`config.mk`:
```
export PLATFORM = ihp-sg13g2
export DESIGN_NAME = mmio_bus_master
export DESIGN_NICKNAME = d
export VERILOG_FILES = /design/src/rtl/mmio_bus_master.sv
export SDC_FILE = /design/constraint.sdc
export NUM_CORES = 1
export LEC_CHECK = 0
export ABC_AREA = 1
export BUFFER_PORTS_ARGS = -buffer_cell sg13g2_buf_2
export CAP_MARGIN = 0
export CORE_ASPECT_RATIO = 1.75
export CORE_MARGIN = 20
export CORE_UTILIZATION = 40
export CTS_CLUSTER_DIAMETER = 100
export DETAILED_ROUTE_END_ITERATION = 10
export GPL_ROUTABILITY_DRIVEN = 1
export PLACE_DENSITY = 0.72
export SETUP_SLACK_MARGIN = 0.3
export SLEW_MARGIN = 20
export SYNTH_ARGS = -nofsm -noshare
export SYNTH_HDL_FRONTEND = slang
export SYNTH_SLANG_ARGS = --single-unit
```
`constraint.sdc`:
```
create_clock -name clock -period 1.1 [get_ports clock]
set_clock_uncertainty 0.1 [all_clocks]
set_input_delay 0.11 -clock clock [delete_from_list [all_inputs] [get_ports clock]]
set_output_delay 0.11 -clock clock [all_outputs]
set_load 0.1 [all_outputs]
```
`src/rtl/mmio_bus_master.sv`:
```
// Autonomous MMIO bus initiator: queues read/write commands and replays them on the bus.
// Latency: write pulse on the edge after accept, read data sampled READ_LATENCY edges after address drive.
// Backpressure: cmd_ready drops when the command FIFO is full; a pending response stalls issue until rsp_ready.
module mmio_bus_master #(
  parameter int FIFO_DEPTH   = 4,
  parameter int READ_LATENCY = 1
) (
  input  logic        clock,
  input  logic        reset,
  input  logic        cmd_valid,
  output logic        cmd_ready,
  input  logic        cmd_write,
  input  logic [12:0] cmd_addr,
  input  logic [31:0] cmd_data,
  output logic        rsp_valid,
  input  logic        rsp_ready,
  output logic [31:0] rsp_data,
  output logic [12:0] rsp_addr,
  output logic [12:0] bus_address,
  output logic [31:0] bus_wdata,
  output logic        bus_wren,
  input  logic [31:0] bus_rdata,
  output logic        busy
);

  localparam int PW = (FIFO_DEPTH > 1) ? $clog2(FIFO_DEPTH) : 1;
  localparam int CW = PW + 1;
  localparam logic [2:0] LAT = 3'(READ_LATENCY);

  localparam logic [1:0] S_IDLE      = 2'd0;
  localparam logic [1:0] S_WRITE     = 2'd1;
  localparam logic [1:0] S_READ_WAIT = 2'd2;
  localparam logic [1:0] S_RESP      = 2'd3;

  typedef struct packed {
    logic        wr;
    logic [12:0] addr;
    logic [31:0] data;
  } cmd_t;

  cmd_t          fifo_q [FIFO_DEPTH];
  logic [PW-1:0] wr_ptr_q, rd_ptr_q;
  logic [CW-1:0] count_q, count_d;

  logic [1:0]  state_q, state_d;
  logic [2:0]  cnt_q, cnt_d;
  logic        wren_q, wren_d;
  logic [12:0] addr_q, addr_d;
  logic [31:0] wdata_q, wdata_d;
  logic        rsp_valid_q, rsp_valid_d;
  logic [31:0] rsp_data_q, rsp_data_d;
  logic [12:0] rsp_addr_q, rsp_addr_d;

  logic full, empty, push, pop;
  cmd_t head;

  // Full refuses a push even when the head is leaving this cycle; an entry
  // pushed into an empty FIFO is only visible to the FSM after the edge.
  always_comb begin
    full  = (count_q == CW'(FIFO_DEPTH));
    empty = (count_q == '0);
    push  = cmd_valid && !full;
    pop   = (state_q == S_IDLE) && !empty;
    head  = fifo_q[rd_ptr_q];
  end

  // Occupancy tracking kept in its own counter so full/empty need no pointer compare.
  always_comb begin
    count_d = count_q;
    if (push && !pop)
      count_d = count_q + CW'(1);
    else if (!push && pop)
      count_d = count_q - CW'(1);
  end

  // Command storage; contents are discarded on reset by clearing the pointers.
  always_ff @(posedge clock) begin
    if (push)
      fifo_q[wr_ptr_q] <= '{wr: cmd_write, addr: cmd_addr, data: cmd_data};
  end

  // FIFO pointers wrap naturally because the depth is a power of two.
  always_ff @(posedge clock) begin
    if (reset) begin
      wr_ptr_q <= '0;
      rd_ptr_q <= '0;
      count_q  <= '0;
    end else begin
      if (push) wr_ptr_q <= wr_ptr_q + PW'(1);
      if (pop)  rd_ptr_q <= rd_ptr_q + PW'(1);
      count_q <= count_d;
    end
  end

  // Bus sequencer: one command at a time, strictly ordered, response must drain before the next issue.
  always_comb begin
    state_d     = state_q;
    cnt_d       = cnt_q;
    wren_d      = 1'b0;
    addr_d      = addr_q;
    wdata_d     = wdata_q;
    rsp_valid_d = rsp_valid_q;
    rsp_data_d  = rsp_data_q;
    rsp_addr_d  = rsp_addr_q;
    case (state_q)
      S_IDLE: begin
        if (!empty) begin
          addr_d = head.addr;
          if (head.wr) begin
            wdata_d = head.data;
            wren_d  = 1'b1;
            state_d = S_WRITE;
          end else begin
            cnt_d   = LAT;
            state_d = S_READ_WAIT;
          end
        end
      end
      S_WRITE: begin
        state_d = S_IDLE;
      end
      S_READ_WAIT: begin
        if (cnt_q == 3'd1) begin
          rsp_data_d  = bus_rdata;
          rsp_addr_d  = addr_q;
          rsp_valid_d = 1'b1;
          state_d     = S_RESP;
        end else begin
          cnt_d = cnt_q - 3'd1;
        end
      end
      S_RESP: begin
        if (rsp_ready) begin
          rsp_valid_d = 1'b0;
          state_d     = S_IDLE;
        end
      end
      default: state_d = S_IDLE;
    endcase
  end

  // Sequencer and bus-facing registers; reset also cuts short any write pulse.
  always_ff @(posedge clock) begin
    if (reset) begin
      state_q     <= S_IDLE;
      cnt_q       <= '0;
      wren_q      <= 1'b0;
      addr_q      <= '0;
      wdata_q     <= '0;
      rsp_valid_q <= 1'b0;
      rsp_data_q  <= '0;
      rsp_addr_q  <= '0;
    end else begin
      state_q     <= state_d;
      cnt_q       <= cnt_d;
      wren_q      <= wren_d;
      addr_q      <= addr_d;
      wdata_q     <= wdata_d;
      rsp_valid_q <= rsp_valid_d;
      rsp_data_q  <= rsp_data_d;
      rsp_addr_q  <= rsp_addr_d;
    end
  end

  assign cmd_ready   = !full;
  assign busy        = !empty || (state_q != S_IDLE);
  assign bus_address = addr_q;
  assign bus_wdata   = wdata_q;
  assign bus_wren    = wren_q;
  assign rsp_valid   = rsp_valid_q;
  assign rsp_data    = rsp_data_q;
  assign rsp_addr    = rsp_addr_q;

endmodule
```
==> results of run 1 <==
-- report_power, final --
part	internal [mW]	total, mW	switching (mW)
Sequential	18.5	20.2	1.72
Clock	6.49	9.82	3.33
Combinational	9.09	17.2	8.15
Total	34.1	47.3	13.2
-- logic make-up after synthesis --
kind of cell,synth area share [%]
AO/OA/AOI/OAI,17.8
AND/OR/NAND/NOR,10.5
flip-flops,59.1
buffers and inverters,9.13
multiplexers,3.39
XOR/XNOR,0.121
other,0.0302
-- cell type report --
class / instances / area, µm² / area share [%]
sequential: 290 / 14400 / 34.7
tie: 290 / 2100 / 5.08
timing repair buffer: 592 / 13200 / 32.0
inverter: 151 / 880 / 2.13
clock buffer: 49 / 2220 / 5.37
multi-input combinational: 841 / 8550 / 20.6
clock inverter: 2 / 18.1 / 0.0438
-- critical path, delay by kind of cell, from the launching register on --
| family | cells | cell delay [ns] |
|---|---|---|
| buffers and inverters | 4 | 0.32 |
| AOI/OAI and AO/OA | 1 | 0.08 |
| DFF | 1 | 0.21 |
| and+or+nand+nor | 5 | 0.43 |
-- placed cells by master (no fill, tap or decap), drive strengths merged --
cell type / instances
xnor2: 1
inv: 153
buf: 562
nand4: 1
o21ai: 309
nand2b: 15
a21oi: 146
nor2: 12
and3: 1
nor3: 7
xor2: 1
nand3b: 1
mux2: 45
dfrbpq: 290
dlygate4sd3: 79
nor2b: 32
a22oi: 13
tiehi: 290
a21o: 1
nand2: 246
nand3: 10
-- flip-flops by register name, summed over array words and instances (netlist names), named ones only --
name         count
bus_address     13
cnt_q            3
wr_ptr_q         2
count_q          3
bus_wdata       32
rsp_addr        13
rsp_data        32
fifo_q         184
rd_ptr_q         2
state_q          2
bus_wren         1
rsp_valid        1
-- repair_timing --
item	CTS	global route
gates resized for setup	497	212
setup buffers	77	48
setup endpoints to repair	384	384
hold buffers	79	0
endpoints found under the hold margin	209	0
pin swaps	53	52
-- metal layers --
layer	routed length (µm)	vias to the layer above
Metal1	-	6178
Metal2	35900	5716
Metal3	23900	315
Metal4	2040	4
Metal5	13	-
-- metrics by stage --
| stage | area, µm² | power, mW |
|---|---|---|
| after floorplan | 27800 | 28.0 |
| after global placement | 29800 | 30.6 |
| after detailed placement | 29800 | 30.8 |
| after CTS | 39000 | 45.7 |
| after global routing | 41400 | 48.8 |
| final | 41400 | 47.3 |
-- worst max-delay path by stage --
| stage | from | endpoint | slack, ns | depth (start not counted) |
|---|---|---|---|---|
| 2_1_floorplan | state_q[1] | state_q[0] | -0.40 | 6 |
| 3_3_place_gp | flip-flop | bus_wdata[30] | -0.20 | 8 |
| 3_5_place_dp | flip-flop | bus_wdata[27] | -0.21 | 8 |
| 4_1_cts | count_q[0] | busy | -0.13 | 5 |
| 5_1_grt | count_q[0] | fifo_q[1][13] | -0.26 | 10 |
| 6_report | flip-flop | cnt_q[0] | -0.17 | 10 |
==> reports/metrics.cfg, run 1 <==
[run_status]
status=finished, violations left
violations=setup timing

[synth]
synth_commonest_cells=o21ai_1, dfrbpq_1, nand2_1
synth_top_area_cell=dfrbpq_1
yosys_warnings=1
ys_top_cells_by_area=dfrbpq_1, o21ai_1, nand2_1, a21oi_1, mux2_1
synth_area_mm2=0.0241
synth-seq-area-share_pct=59.1
syn_inst=1381
yosys_register_bits=290
yosys_most_used_dff=dfrbpq_1
syn_avg_cell_area_um2=17.4
synth_top_area_share_pct=59.1
synth_cell_type_count=27
yosysMostFrequentCell=o21ai_1

[sta]
finalCriticalPeriod_ns=1.27
setup_slack_ns=-0.170
rsz0062_at_grt=true
drv_slew=0
timing.setup.tns_ns=-24.51
hold_viol=0
drv_fanout=0
tightest_slew_ns=0.246
setup_violations=289
max_freq_mhz=787
fin_crit_sh_pct=115
relSlewSlack_pct=90.2
hold-worst-slack_ns=0.0895

[setup_path]
max_stage_delay_ns=0.21
r2r_slack_ns=-0.17
rr_worst_depth=10
cp_data_required_time_ns=1.15
crit_path_start_kind=flip-flop
cp-end-kind=flip-flop
crit_path_max_fanout=4
rr_endpoint=cnt_q[0]
arrival_ns=1.32
worstPathCellList=buf_8 -> inv_8 -> nand2_2 -> nand3_1 -> buf_1 -> buf_2 -> nand3_1 -> nand2_2 -> nand2_1 -> a21oi_1
critical_path_class=reg2reg
crit_slowest_cell=dfrbpq_2

[final_layout]
finalNetCount=2294
diodes=0
area_growth_pct=72.1
fill_cells=2342
layout-drive-gt1-share_pct=35.1
utilization_pct=69.7
instances_no_fill=2215

[placement]
dpl.hpwl_um=36100
dp_slack_ns=-0.214
gp_congestion=0.534
post-place-cells=1960
port_buffers=175

[clocking]
cts_buffers=46
clock_latency_ns=0.28
clockRootBuffer=buf_16
cts_sinks=290
cts_tree=built
clock_path_buffers=3
clkTransAtPathRegs_ns=0.03
cts_htree_levels=3

[pwr]
power_density_mw_per_mm2=1140
p_leak_nw=1670
ir_drop_uv=15100

[worst_hold_path]
min-delay-start=rsp_ready
holdCritPathClass=in2reg
hold_depth=4
min_to=state_q[1]

[detailed_routing]
viasPerCell=5.51
vias=12213
drt-initial-drc-count=767
routedWlPerCell_um=27.9
firstDrtPassIters=4
wirelength_um=61800
antenna_left=0
drc=0

[floorplan]
core_mm2=0.0594
ios=176
rows=85
die_h_um=364
start_util_pct=40.5
dieArea_mm2=0.0821
die_w_um=225
tap_cells=0

[grt]
grt_pass1_wl_um=83600
grt_util_metal2_pct=23.1
antenna_found_initial=0
metal4_usage_pct=0
track_usage_pct=8.65
busiest_layer=Metal2
use_metal3_pct=12.7
grt_max_degree=9
grt-ovfl-total=0
grt_pass1_vias=11954

[flow_run]
maxCapViolCount=0

Power figures use the tool's default switching activity.
==> inputs of run 2 (changes only) <==
- PLACE_DENSITY: 0.72 -> 0.7
- clock period: 1.1 -> 1.2 ns (I/O delays scaled with it)
==> reports/metrics.cfg, run 2 (same netlist as run 1, synthesis figures left out) <==
[final_layout]
finalNetCount=2234  ; -2.6%
regArea_mm2=0.0143  ; -0.91%
final_area_mm2=0.0390  ; -5.8%
instances_no_fill=2155  ; -2.7%
multi_input_area_mm2=0.00859  ; +0.55%
diodes=0  ; unchanged
largest_reg_flops=184  ; unchanged
top_register=fifo_q
layout-drive-gt1-share_pct=33.0  ; -2.1 points
layout_common_cells=o21ai_1, tiehi, dfrbpq_1
fill_cells=2561  ; +9.4%
area_growth_pct=62.1
final_common_cell=o21ai_1
utilization_pct=65.7  ; -4.0 points

[grt]
antenna_found_initial=0  ; unchanged
grt_pass1_wl_um=79400  ; -5.1%
grt_max_degree=9  ; unchanged
track_usage_pct=8.19  ; -0.46 points
grt-ovfl-total=0  ; unchanged
grt_pass1_vias=11782  ; -1.4%

[floorplan]
die_w_um=225  ; unchanged
core_mm2=0.0594  ; unchanged
ios=176  ; unchanged
start_util_pct=40.5  ; unchanged
rows=85  ; unchanged
die_h_um=364  ; unchanged
tap_cells=0  ; unchanged
dieArea_mm2=0.0821  ; unchanged

[setup_path]
cp_data_required_time_ns=1.24  ; +0.09 ns
crit_path_start_kind=flip-flop
critical_path_class=reg2reg
crit_path_max_fanout=8  ; +4
arrival_ns=1.27  ; -0.05 ns
cp-end-kind=flip-flop

[sta]
timing.setup.tns_ns=-0.184  ; +24.32 ns
drv_slew=0  ; unchanged
setup_violations=19  ; -93%
hold_viol=0  ; unchanged
relSlewSlack_pct=90.6  ; +0.46 points
rsz0062_at_grt=true
tightest_slew_ns=0.235  ; -0.0115 ns
drv_fanout=0  ; unchanged
finalCriticalPeriod_ns=1.23  ; -0.0386 ns
max_freq_mhz=812  ; +3.1%
fin_crit_sh_pct=103  ; -13 points
setup_slack_ns=-0.0316  ; +0.139 ns

[detailed_routing]
drc=0  ; unchanged
drt-initial-drc-count=588  ; -23%
viasPerCell=5.41  ; -1.9%
vias=11652  ; -4.6%
wl_metal4_um=1690  ; -17%
routedWlPerCell_um=26.5  ; -5.1%
dr_wl_metal3_um=22400  ; -6.1%
wirelength_um=57100  ; -7.7%
wl_metal2_um=33000  ; -8.1%
firstDrtPassIters=5  ; +1
antenna_left=0  ; unchanged

[pwr]
p_seq_share_pct=44.7  ; +1.9 points
power_mw=40.9  ; -13%
power_density_mw_per_mm2=1050  ; -8.1%
p_leak_nw=1730  ; +4.0%
switching_share_pct=28.0  ; +0.14 points
internal-power_mw=29.5  ; -14%
p_comb_share_pct=33.1  ; -3.3 points
ir_drop_uv=17400  ; +16%
power.switching_mw=11.5  ; -13%
clkPwrFrac_pct=22.2  ; +1.4 points

[placement]
post-place-cells=1942  ; -0.92%
place_area_mm2=0.0292  ; -2.0%
gp_congestion=0.531  ; -0.52%
dpl.hpwl_um=36100  ; about the same
port_buffers=175  ; unchanged

[clocking]
clockRootBuffer=buf_16
cts_htree_levels=3  ; unchanged
clock_latency_ns=0.27  ; about the same
clock_path_buffers=3  ; unchanged
cts_sinks=290  ; unchanged
cts_tree=built
cts_buffers=46  ; unchanged
clkTransAtPathRegs_ns=0.02  ; about the same

[worst_hold_path]
holdCritPathClass=in2reg

[run_status]
status=finished, violations left
violations=setup timing

[flow_run]
maxCapViolCount=0  ; unchanged

-- run 2: cell count changes in the layout (fill, tap and decap cells not counted), sizes merged --
cell         change
inv              -1
buf             -58
dlygate4sd3      -1
-- run 2: final cells by class --
| class | count | area share, % |
|---|---|---|
| Clock inverter | 1 | 0.0140 |
| Inverter | 151 | 2.27 |
| Clock buffer | 50 | 5.82 |
| Tie cell | 290 | 5.40 |
| Sequential cell | 290 | 36.6 |
| Timing Repair Buffer | 532 | 27.9 |
| Multi-Input combinational cell | 841 | 22.0 |
-- run 2: repair_timing --
action | 4_1_cts | 5_1_grt
hold buffers | 77 | 1
setup endpoints to repair | 383 | 384
setup buffers | 56 | 28
cloned | 0 | 0
hold endpoints to repair | 194 | 4
pin swaps | 40 | 57
gates resized for setup | 253 | 377
-- run 2: critical path: stages, from the launching register on --
cell	delay [ns]
dfrbpq_2	0.26
nand2_2	0.07
nand3_1	0.07
nand2_2	0.07
nor2_2	0.12
buf_2	0.11
buf_8	0.09
buf_16	0.08
o21ai_1	0.07
nor2b_1	0.07
-- run 2: through the flow --
stage               setup WS, ns  hold WS (ns)
global placement          -0.121         0.174
global route              -0.101       0.00357
finish                   -0.0316        0.0178
floorplan                 -0.297        0.0787
detailed placement        -0.151         0.178
CTS                      0.00526       -0.0304
-- run 2: path summary, 6_finish.rpt --
path / startpoint / end / slack [ns] / cells past startpoint
max: flip-flop / bus_wdata[14] / -0.03 / 9
min: cmd_data[29] / fifo_q[0][29] / 0.02 / 3
max reg2reg: flip-flop / bus_wdata[14] / -0.03 / 9
min reg2reg: fifo_q[3][17] / fifo_q[3][17] / 0.18 / 2
-- run 2: per-layer routing --
| layer | track usage [%] | part of all wire, % | up-vias |
|---|---|---|---|
| Metal3 | 12.3 | 39 | 252 |
| Metal4 | 0.0745 | 3.0 | 0 |
| Metal2 | 21.5 | 58 | 5329 |
| Metal1 | - | - | 6071 |
| Metal5 | 0 | 0 | - |
-- run 2: power by group through the flow --
stage / clock network [mW] / registers [mW] / logic, mW
finish: 9.10 / 18.3 / 13.6
global route: 9.52 / 18.5 / 14.4
CTS: 9.14 / 18.0 / 11.0
detailed placement: 0 / 18.1 / 9.64
global placement: 0 / 18.0 / 9.46
floorplan: 0 / 20.5 / 5.21
==> inputs of run 3 (changes only) <==
- BUFFER_PORTS_ARGS: -buffer_cell sg13g2_buf_2 -> not set
- DONT_BUFFER_PORTS: not set -> 1
- PLACE_DENSITY: 0.7 -> 0.67
==> reports/metrics.cfg, run 3 (same netlist as run 1, synthesis figures left out) <==
[run_status]
status=finished, violations left
violations=setup timing

[floorplan]
ios=176  ; unchanged
tap_cells=0  ; unchanged
core_mm2=0.0594  ; unchanged
die_h_um=364  ; unchanged
start_util_pct=40.5  ; unchanged
dieArea_mm2=0.0821  ; unchanged
rows=85  ; unchanged
die_w_um=225  ; unchanged

[worst_hold_path]
min_to=count_q[2]
holdCritPathClass=in2reg
hold_depth=5  ; +2
min-delay-start=cmd_valid

[sta]
rsz0062_at_grt=true
fin_crit_sh_pct=105  ; +2.5 points
hold_viol=0  ; unchanged
tightest_slew_ns=0.250  ; +0.0157 ns
setup_slack_ns=-0.0612  ; -0.0296 ns
relSlewSlack_pct=90.0  ; -0.63 points
setup_violations=72  ; +53
hold-worst-slack_ns=0.0678  ; +0.0500 ns
drv_slew=0  ; unchanged
drv_fanout=0  ; unchanged
finalCriticalPeriod_ns=1.26  ; +0.0296 ns
max_freq_mhz=793  ; -2.3%

[detailed_routing]
vias=11642  ; -0.086%
firstDrtPassIters=4  ; -1
routedWlPerCell_um=27.8  ; +4.9%
dr_wl_metal3_um=22200  ; -1.2%
antenna_left=0  ; unchanged
wl_metal2_um=34300  ; +3.9%
drc=0  ; unchanged
top_layer_used=Metal4
wirelength_um=58400  ; +2.3%
drt-initial-drc-count=606  ; +3.1%
wl_metal4_um=1970  ; +16%
viasPerCell=5.54  ; +2.5%

[grt]
grt-ovfl-total=0  ; unchanged
grt_pass1_vias=11364  ; -3.5%
antenna_found_initial=0  ; unchanged
grt_max_degree=13  ; +4
grt_pass1_wl_um=81100  ; +2.2%
track_usage_pct=8.44  ; +0.24 points

[placement]
post-place-cells=1863  ; -4.1%
dpl.hpwl_um=36400  ; +0.95%
dp_slack_ns=-0.162  ; -0.0110 ns
port_buffers=0  ; -100%
place_area_mm2=0.0286  ; -2.2%
gp_congestion=0.532  ; about the same

[pwr]
power_mw=41.2  ; +0.59%
p_leak_nw=1730  ; -0.18%
ir_drop_uv=23500  ; +35%
power_density_mw_per_mm2=1050  ; -0.20%

[final_layout]
area_growth_pct=63.4
top_register=fifo_q
finalNetCount=2181  ; -2.4%
final_common_cell=o21ai_1
diodes=0  ; unchanged
layout_common_cells=o21ai_1, tiehi, dfrbpq_1
final_area_mm2=0.0393  ; +0.80%
instances_no_fill=2101  ; -2.5%
largest_reg_flops=184  ; unchanged
layout-drive-gt1-share_pct=30.1  ; -2.9 points

[setup_path]
crit_path_max_fanout=8  ; unchanged
r2r-start=count_q[1]
crit_path_start_kind=flip-flop
rr_endpoint=fifo_q[0][19]
r2r_slack_ns=-0.06  ; -0.03 ns
arrival_ns=1.29  ; +0.02 ns
critical_path_class=reg2reg
cp-end-kind=flip-flop
cp_data_required_time_ns=1.23  ; about the same
rr_worst_depth=11  ; +2

[clocking]
clock_path_buffers=3  ; unchanged
clockRootBuffer=buf_16
clkTransAtPathRegs_ns=0.03  ; about the same
cts_sinks=290  ; unchanged
cts_tree=built
cts_htree_levels=3  ; unchanged
cts_buffers=46  ; unchanged
clock_latency_ns=0.27  ; about the same

[flow_run]
maxCapViolCount=0  ; unchanged

run 3: changes by cell type in the layout (fill, tap and decap cells not counted), sizes merged:
cell         delta
inv             -1
dlygate4sd3     +3
buf            -56
run 3: layer usage:
metal	vias up	GRT usage, %
Metal2	5398	22.9
Metal3	283	12.1
Metal1	5961	-
Metal5	-	0
Metal4	0	0.0213
run 3: worst max-delay path by stage:
stage                     slack [ns]  cells past startpoint             to  startpoint
after global placement         -0.05                      7  bus_wdata[24]   flip-flop
after global routing           -0.14                     11   fifo_q[0][2]  count_q[1]
final                          -0.06                     11  fifo_q[0][19]  count_q[1]
after floorplan                -0.30                      6     state_q[0]  state_q[1]
after CTS                      0.002                     10  bus_wdata[21]   flip-flop
after detailed placement       -0.16                      9  fifo_q[3][29]  count_q[1]
run 3: metrics by stage:
stage | util [%] | setup TNS [ns]
after floorplan | - | -27.32
after global placement | 48.1 | -0.186
after detailed placement | 48.2 | -2.12
after CTS | 61.1 | 0
after global routing | 66.2 | -15.46
final | 66.2 | -1.46
run 3: what timing repair did:
action / CTS / global route
cloned: 0 / 0
setup buffers: 71 / 34
pin swaps: 40 / 41
endpoints found under the hold margin: 229 / 0
setup endpoints to repair: 382 / 384
hold buffers: 81 / 0
resized for setup: 317 / 328
run 3: critical path, cell delays in order, from the launching register on:
cell      delay (ns)
dfrbpq_2        0.19
nor2_2          0.04
nand2_2         0.04
nand2_2         0.08
inv_2           0.06
nand3_1         0.09
buf_4           0.12
buf_8           0.08
buf_16          0.09
buf_16          0.08
buf_16          0.07
o21ai_1         0.09
run 3: area by class of cell:
type                       instances  area (µm²)
fill                            2511       20100
sequential                       290       14300
timing repair buffer             479       11300
multi-input combinational        841        8480
clock buffer                      50        2270
tie                              290        2100
inverter                         151         869
run 3: power by group:
part | total (mW) | switching (mW) | internal, mW
logic | 13.8 | 7.03 | 6.73
registers | 18.3 | 1.44 | 16.9
clock network | 9.11 | 3.05 | 6.06
total | 41.2 | 11.5 | 29.7
